[config.mk]
export PLATFORM = ihp-sg13g2
export DESIGN_NAME = hazard_scoreboard
export DESIGN_NICKNAME = d
export VERILOG_FILES = /design/src/rtl/hazard_pkg.sv /design/src/rtl/fwd_port_sel.sv /design/src/rtl/hazard_scoreboard_chk.sv /design/src/rtl/hazard_scoreboard.sv
export SDC_FILE = /design/constraint.sdc
export NUM_CORES = 1
export LEC_CHECK = 0
export ABC_AREA = 1
export BUFFER_PORTS_ARGS = -buffer_cell sg13g2_buf_4
export CORE_UTILIZATION = 55
export DETAILED_ROUTE_END_ITERATION = 12
export GPL_ROUTABILITY_DRIVEN = 1
export PLACE_DENSITY_LB_ADDON = 0.3
export SYNTH_ARGS = -nofsm -noshare
export SYNTH_HDL_FRONTEND = slang
export SYNTH_SLANG_ARGS = --single-unit
[constraint.sdc]
create_clock -name clk -period 1.85 [get_ports clk]
set_input_delay 0.37 -clock clk [delete_from_list [all_inputs] [get_ports clk]]
set_output_delay 0.37 -clock clk [all_outputs]
set_load 0.005 [all_outputs]
[src/rtl/hazard_pkg.sv]
// Shared types and constants for the RV32I forwarding / hazard scoreboard slice.
package hazard_pkg;
    localparam int HZ_REG_AW = 5;
    localparam int HZ_FSEL_W = 2;

    typedef logic [HZ_REG_AW-1:0] reg_addr_t;
    typedef logic [HZ_FSEL_W-1:0] fsel_t;

    localparam reg_addr_t REG_ZERO     = 5'd0;
    localparam fsel_t     FSEL_REGFILE = 2'd0;
endpackage

[src/rtl/fwd_port_sel.sv]
// Priority forwarding-source select for one EX read port: youngest writing stage wins.
module fwd_port_sel
    import hazard_pkg::*;
#(
    parameter int NUM_FWD_STAGES = 2,
    parameter int REG_AW         = 5,
    parameter int FSEL_W         = 2
) (
    input  logic [REG_AW-1:0]                rs,
    input  logic [NUM_FWD_STAGES-1:0]        stg_reg_write,
    input  logic [NUM_FWD_STAGES*REG_AW-1:0] stg_rd,
    output logic [FSEL_W-1:0]                sel
);

    // Scan oldest to youngest so the lowest matching stage index is left in sel.
    always_comb begin
        sel = FSEL_W'(FSEL_REGFILE);
        for (int k = NUM_FWD_STAGES - 1; k >= 0; k--) begin
            sel = (stg_reg_write[k]
                   && (stg_rd[k*REG_AW +: REG_AW] != REG_AW'(REG_ZERO))
                   && (stg_rd[k*REG_AW +: REG_AW] == rs)) ? FSEL_W'(k + 1) : sel;
        end
    end

endmodule

[src/rtl/hazard_scoreboard_chk.sv]
// Protocol checker: a multi-cycle issue must never target a register that is still busy.
module hazard_scoreboard_chk
    import hazard_pkg::*;
#(
    parameter int REG_AW = 5
) (
    input logic                 clk,
    input logic                 rst_n,
    input logic                 mc_issue,
    input logic [REG_AW-1:0]    mc_rd,
    input logic [2**REG_AW-1:0] sb_busy
);

    property p_issue_not_busy;
        @(posedge clk) disable iff (!rst_n)
            (mc_issue && (mc_rd != REG_AW'(REG_ZERO))) |-> !sb_busy[mc_rd];
    endproperty

    a_issue_not_busy: assert property (p_issue_not_busy);

endmodule

[src/rtl/hazard_scoreboard.sv]
// Forwarding, load-use and multi-cycle scoreboard hazard unit beside ID/EX.
// Optional perf counters enabled by defining HAZARD_PERF_EN.
module hazard_scoreboard
    import hazard_pkg::*;
#(
    parameter  int NUM_RD_PORTS   = 2,
    parameter  int NUM_FWD_STAGES = 2,
    parameter  int REG_AW         = 5,
    parameter  int LAT_W          = 5,
    localparam int FSEL_W         = $clog2(NUM_FWD_STAGES + 1),
    localparam int NUM_REGS       = 2**REG_AW
) (
    input  logic                             clk,
    input  logic                             rst_n,
    input  logic [NUM_RD_PORTS*REG_AW-1:0]   id_rs,
    input  logic [NUM_RD_PORTS-1:0]          id_rs_used,
    input  logic [REG_AW-1:0]                id_rd,
    input  logic                             id_reg_write,
    input  logic [NUM_RD_PORTS*REG_AW-1:0]   ex_rs,
    input  logic [REG_AW-1:0]                ex_rd,
    input  logic                             ex_is_load,
    input  logic [NUM_FWD_STAGES-1:0]        stg_reg_write,
    input  logic [NUM_FWD_STAGES*REG_AW-1:0] stg_rd,
    input  logic                             mc_issue,
    input  logic [REG_AW-1:0]                mc_rd,
    input  logic [LAT_W-1:0]                 mc_lat,
    input  logic                             mc_done,
    input  logic [REG_AW-1:0]                mc_done_rd,
    output logic [NUM_RD_PORTS*FSEL_W-1:0]   fwd_sel,
    output logic                             stall,
    output logic [NUM_REGS-1:0]              sb_busy,
    output logic [31:0]                      perf_stalls,
    output logic [31:0]                      perf_fwds
);

    logic [LAT_W-1:0]               cnt_r [NUM_REGS];
    logic [NUM_REGS-1:0]            var_r;
    logic [NUM_REGS-1:0]            busy_s;
    logic [NUM_RD_PORTS*FSEL_W-1:0] fwd_raw_s;
    logic                           stall_s;

    for (genvar p = 0; p < NUM_RD_PORTS; p++) begin : g_port
        fwd_port_sel #(
            .NUM_FWD_STAGES (NUM_FWD_STAGES),
            .REG_AW         (REG_AW),
            .FSEL_W         (FSEL_W)
        ) u_sel (
            .rs            (ex_rs[p*REG_AW +: REG_AW]),
            .stg_reg_write (stg_reg_write),
            .stg_rd        (stg_rd),
            .sel           (fwd_raw_s[p*FSEL_W +: FSEL_W])
        );
    end

    // Per-register busy: a fixed-latency countdown or an open variable-latency op.
    always_comb begin
        busy_s = {NUM_REGS{1'b0}};
        for (int r = 1; r < NUM_REGS; r++) begin
            busy_s[r] = (cnt_r[r] != LAT_W'(0)) || var_r[r];
        end
    end

    // Scoreboard update; an issue overrides a same-cycle done to the same register.
    always_ff @(posedge clk) begin
        if (!rst_n) begin
            for (int r = 0; r < NUM_REGS; r++) begin
                cnt_r[r] <= LAT_W'(0);
            end
            var_r <= {NUM_REGS{1'b0}};
        end else begin
            cnt_r[0] <= LAT_W'(0);
            var_r[0] <= 1'b0;
            for (int r = 1; r < NUM_REGS; r++) begin
                if (mc_issue && (mc_rd == REG_AW'(r))) begin
                    cnt_r[r] <= mc_lat;
                    var_r[r] <= (mc_lat == LAT_W'(0));
                end else begin
                    cnt_r[r] <= (cnt_r[r] != LAT_W'(0)) ? cnt_r[r] - LAT_W'(1) : cnt_r[r];
                    var_r[r] <= var_r[r] && !(mc_done && (mc_done_rd == REG_AW'(r)));
                end
            end
        end
    end

    // Stall sources: load-use, RAW on busy or just-issued reg, WAW on busy destination.
    always_comb begin
        stall_s = 1'b0;
        if (rst_n) begin
            for (int p = 0; p < NUM_RD_PORTS; p++) begin
                if (id_rs_used[p] && (id_rs[p*REG_AW +: REG_AW] != REG_AW'(REG_ZERO))) begin
                    stall_s = stall_s
                              || (ex_is_load && (id_rs[p*REG_AW +: REG_AW] == ex_rd))
                              || busy_s[id_rs[p*REG_AW +: REG_AW]]
                              || (mc_issue && (id_rs[p*REG_AW +: REG_AW] == mc_rd));
                end else begin
                    stall_s = stall_s;
                end
            end
            if (id_reg_write && (id_rd != REG_AW'(REG_ZERO)) && busy_s[id_rd]) begin
                stall_s = 1'b1;
            end else begin
                stall_s = stall_s;
            end
        end else begin
            stall_s = 1'b0;
        end
    end

    assign fwd_sel = rst_n ? fwd_raw_s : {(NUM_RD_PORTS*FSEL_W){1'b0}};
    assign stall   = stall_s;
    assign sb_busy = busy_s;

`ifdef HAZARD_PERF_EN
    localparam int PCNT_W = $clog2(NUM_RD_PORTS + 1);

    logic [31:0]       perf_stalls_r;
    logic [31:0]       perf_fwds_r;
    logic [PCNT_W-1:0] nfwd_s;
    logic [32:0]       fwd_sum_s;

    // Number of ports taking a forwarded operand this cycle.
    always_comb begin
        nfwd_s = PCNT_W'(0);
        for (int p = 0; p < NUM_RD_PORTS; p++) begin
            nfwd_s = nfwd_s + ((fwd_sel[p*FSEL_W +: FSEL_W] != FSEL_W'(0)) ? PCNT_W'(1) : PCNT_W'(0));
        end
        fwd_sum_s = {1'b0, perf_fwds_r} + 33'(nfwd_s);
    end

    // Saturating performance counters.
    always_ff @(posedge clk) begin
        if (!rst_n) begin
            perf_stalls_r <= 32'd0;
            perf_fwds_r   <= 32'd0;
        end else begin
            if (stall_s && (perf_stalls_r != 32'hFFFF_FFFF)) begin
                perf_stalls_r <= perf_stalls_r + 32'd1;
            end else begin
                perf_stalls_r <= perf_stalls_r;
            end
            perf_fwds_r <= fwd_sum_s[32] ? 32'hFFFF_FFFF : fwd_sum_s[31:0];
        end
    end

    assign perf_stalls = perf_stalls_r;
    assign perf_fwds   = perf_fwds_r;
`else
    assign perf_stalls = 32'd0;
    assign perf_fwds   = 32'd0;
`endif

    hazard_scoreboard_chk #(
        .REG_AW (REG_AW)
    ) u_chk (
        .clk      (clk),
        .rst_n    (rst_n),
        .mc_issue (mc_issue),
        .mc_rd    (mc_rd),
        .sb_busy  (busy_s)
    );

endmodule

==> impl_results.md <==
* Ys flop type: dfrbpq_1
* Worst-Margin Slew at approximately 0.33 ns
* Place WS at 0.006652 ns
* Switch share at 29.76%
* CTS tree: built
* Most frequent cell on the critical path: nand3_1
* Layout cell share with drive strength beyond 1 at 15.65%
* Slowest stage cell on the critical path: dfrbpq_2
* Max_slew headroom at 87.01%
* Reg power frac at 41.6%
* Outcome: finished, violations left
* Root buf cell: buf_8
* Syn-to-layout area delta at 25.37%
* DR pass1 iterations at 5
* Final wirelength at 55040 µm
* Final nets at 2284
* Area of the mapped netlist at 22500 µm²
* Crit share post-route at 114.2%
* Highest routed layer: Metal5
* Diodes inserted at 0
* Max-cap viol count at 0
* Routability cong. at 0.5950
* Max Clock Freq at 0.4733 GHz
* Clk_skew at 0.009360 ns
* Placement Rows at 53
* TritonCTS buffer count at 49
* Hold buffer count at CTS at 0
* Capturing element type of the critical path: primary output
* Crit path DAT at 1.74 ns
* Clock sinks at 186
* Drt wl/cell at between 20 and 25 µm
* Metal4 WL post-DR at 3968 µm
* Antenna viol nets, final at 0
* Metal3 wire len at 22960 µm
* Die width at 237.3 µm
* Clock Pin Slew Worst Setup and Hold Paths at ~0.030 ns
* Commonest non-fill, non-tap cell in the layout: nor2_1
* Element type at the critical path start: flop
* Synthesis-stage register bit count at 186
* Gr ovfl total at 0
* Via/cell ratio at 5.695
* GRT Total Usage at 12.84%
* VDD IR max at 0.01135 V
* Buffers on Ports at 100
* CORE AREA at 40390 µm²
* Hold WS at 0.2131 ns
* Number of DRC violations after detailed-routing iteration 0 at 934
* Htree depth at 5
* Dpl hpwl at 42380 µm
* RSZ-0062 raised after global routing: yes
* CP Max Fanout at 4
* Metal2 wire length at 28050 µm
* Synth warnings at 1
* Final core utilization at around 70%
* Clock buffer depth at 3
* Cells after synthesis at between 1500 and 2000
* Routed vias at roughly 13000
* Required @ worst endpoint at 1.48 ns
* Worst stage delay on the critical path at 0.19 ns
* Fin. Hold Viols at 0
* Drt drc at 0
* Slew Viols, Final at 0
* Initial core utilization at around 56%
* Setup violators final at 2
* Buffers & Inverters on Critical Path at 3
* Fillers at 1972
* CP Class: flop to primary output
* Worst-path cell chain: nor2_2 -> nand3b_1 -> nor3_2 -> buf_8 -> buf_1 -> o21ai_1 -> a21oi_1 -> nand2_1 -> nand3_1 -> nand3_1 -> nand3_1 -> nand2_2 -> nor2b_2 -> nor2b_2 -> buf_8
* Period minus WS final at between 2 and 2.5 ns
* Switching Power at 5171 µW
* Worst min path class: input port to flop
* Die height at 237.3 µm
* Combinational fraction of design power at a little over a third
* Max-fanout violation count at 1
* P per Cell Area at 615.8 nW/µm²
* Library cells used by synthesis at 36
* Later-pin clock latency in the skew report at 0.39 ns
* N_taps at 0
* Top Family by Delay on Critical Path: simple AND/OR/NAND/NOR gates
* Antenna violations before repair at 0
* Full die area at 56300 µm²
* P_int at 12200 µW
* Largest net degree at the start of global routing at 17
* Most frequent cells in the layout: nor2_1 (232), nand2_1 (218), buf_1 (209), a21oi_1 (196), inv_1 (192)
* Ports at between 150 and 200
* Post-synthesis sequential area ratio at 40.49%
* Avg Cell Area, Syn at 13.02 µm²
* First-pass GRT wire length at roughly 84000 µm
* Vias in the first global route at 12271
* Clk pwr share at 22.5%
* Total leakage power at 0.9259 µW
* Violated checks: max-fanout violations, negative setup slack
* Setup slack after layout at -0.2628 ns
-- power by group through the flow --
stage	logic, µW	registers [µW]	clock network (µW)
3_3_place_gp	5020	7200	0
4_1_cts	5970	7210	3930
2_1_floorplan	3140	7140	0
6_report	6230	7230	3910
3_5_place_dp	5150	7240	0
5_1_grt	6870	7290	4100
-- sequential cells by signal, summed over array words and instances (netlist names) --
register,flops
cnt_r,155
var_r,31
-- metal layers --
| metal | vias up | track usage, % |
|---|---|---|
| Metal5 | - | 0 |
| Metal3 | 546 | 19.37 |
| Metal1 | 6437 | - |
| Metal4 | 8 | 1.051 |
| Metal2 | 5669 | 32.31 |
-- stage by stage --
| stage | cell area, µm² | TNS (ns) | power [µW] | instances |
|---|---|---|---|---|
| 2_1_floorplan | 24310 | 0 | 10280 | 1977 |
| 6_report | 28210 | -0.4374 | 17370 | 2223 |
| 3_5_place_dp | 25600 | 0 | 12390 | 2063 |
| 3_3_place_gp | 25600 | 0 | 12210 | 2063 |
| 5_1_grt | 28210 | -0.7475 | 18260 | 2223 |
| 4_1_cts | 28050 | -1.109 | 17110 | 2220 |
-- Yosys cell counts, types with 2 or more instances --
cell	count	share of area, %
nor2_1	243	7.8
nand2_1	229	7.4
a21oi_1	202	8.1
inv_1	189	4.6
dfrbpq_1	186	40
o21ai_1	116	4.7
buf_1	114	3.7
nand3_1	68	2.7
nor2_2	46	2.2
xnor2_1	43	2.8
a21o_1	42	2.4
xor2_1	27	1.7
nor3_2	26	1.9
a221oi_1	25	1.6
nand2_2	25	1.2
nor3_1	23	0.93
nor2b_1	18	0.73
buf_2	14	0.56
and2_1	13	0.52
inv_2	13	0.42
nand4_1	11	0.53
nand3b_1	10	0.56
a22oi_1	9	0.43
buf_4	8	0.52
nand2b_1	7	0.28
nor4_1	5	0.24
or2_1	3	0.12
buf_8	2	0.21
inv_4	2	0.097
nand2b_2	2	0.13
nor2b_2	2	0.11
-- final timing paths --
kind / start / endpoint / slack, ns / cells after the start
worst min-delay path: mc_lat[0] / cnt_r[0][100]$_SDFFCE_PN0P_ / 0.21 / 3
worst max register to register: cnt_r[0][95]$_SDFFCE_PN0P_ / cnt_r[0][98]$_SDFFCE_PN0P_ / -0.17 / 24
worst max-delay path: cnt_r[0][40]$_SDFFCE_PN0P_ / stall / -0.26 / 15
worst min register to register: cnt_r[0][89]$_DFFE_PP_ / cnt_r[0][89]$_DFFE_PP_ / 0.30 / 2
-- worst reg2reg max path, stage by stage (launching register included) --
cell      delay (ns)
dfrbpq_2        0.19
nor2_2          0.07
nand3_1         0.13
buf_1           0.10
buf_1           0.07
buf_1           0.07
buf_1           0.06
buf_1           0.07
buf_1           0.06
buf_1           0.07
buf_1           0.07
buf_1           0.06
buf_1           0.08
buf_8           0.08
buf_1           0.06
buf_1           0.07
buf_1           0.07
buf_1           0.07
buf_1           0.07
buf_1           0.07
buf_1           0.07
buf_1           0.07
a21oi_2         0.07
a21oi_2         0.04
nor2_2          0.06
-- area by class of cell --
type | count | area [µm²] | area share [%]
clock buffers | 49 | 1504 | 5.331
clock inverters | 6 | 32.66 | 0.1158
inverters | 204 | 1150 | 4.077
multi-input cells | 1198 | 11250 | 39.86
flip-flops and latches | 186 | 9155 | 32.45
tie cells | 251 | 1822 | 6.457
repair buffers | 329 | 3302 | 11.70
-- cell families after synthesis --
kind of cell           count (synthesis)  synth area share, %
AND/OR/NAND/NOR                      733                27.57
AO/OA/AOI/OAI                        395                17.30
other                                  2              0.06450
buffers and inverters                342                10.05
flip-flops                           186                40.49
XOR/XNOR                              70                4.515
-- what timing repair did --
action,4_1_cts,5_1_grt
pin swaps,51,40
setup buffers,102,30
endpoints found under the setup margin,1,6
endpoints found under the hold margin,0,0
resized for setup,45,32
(Power assumes the default switching activity.)
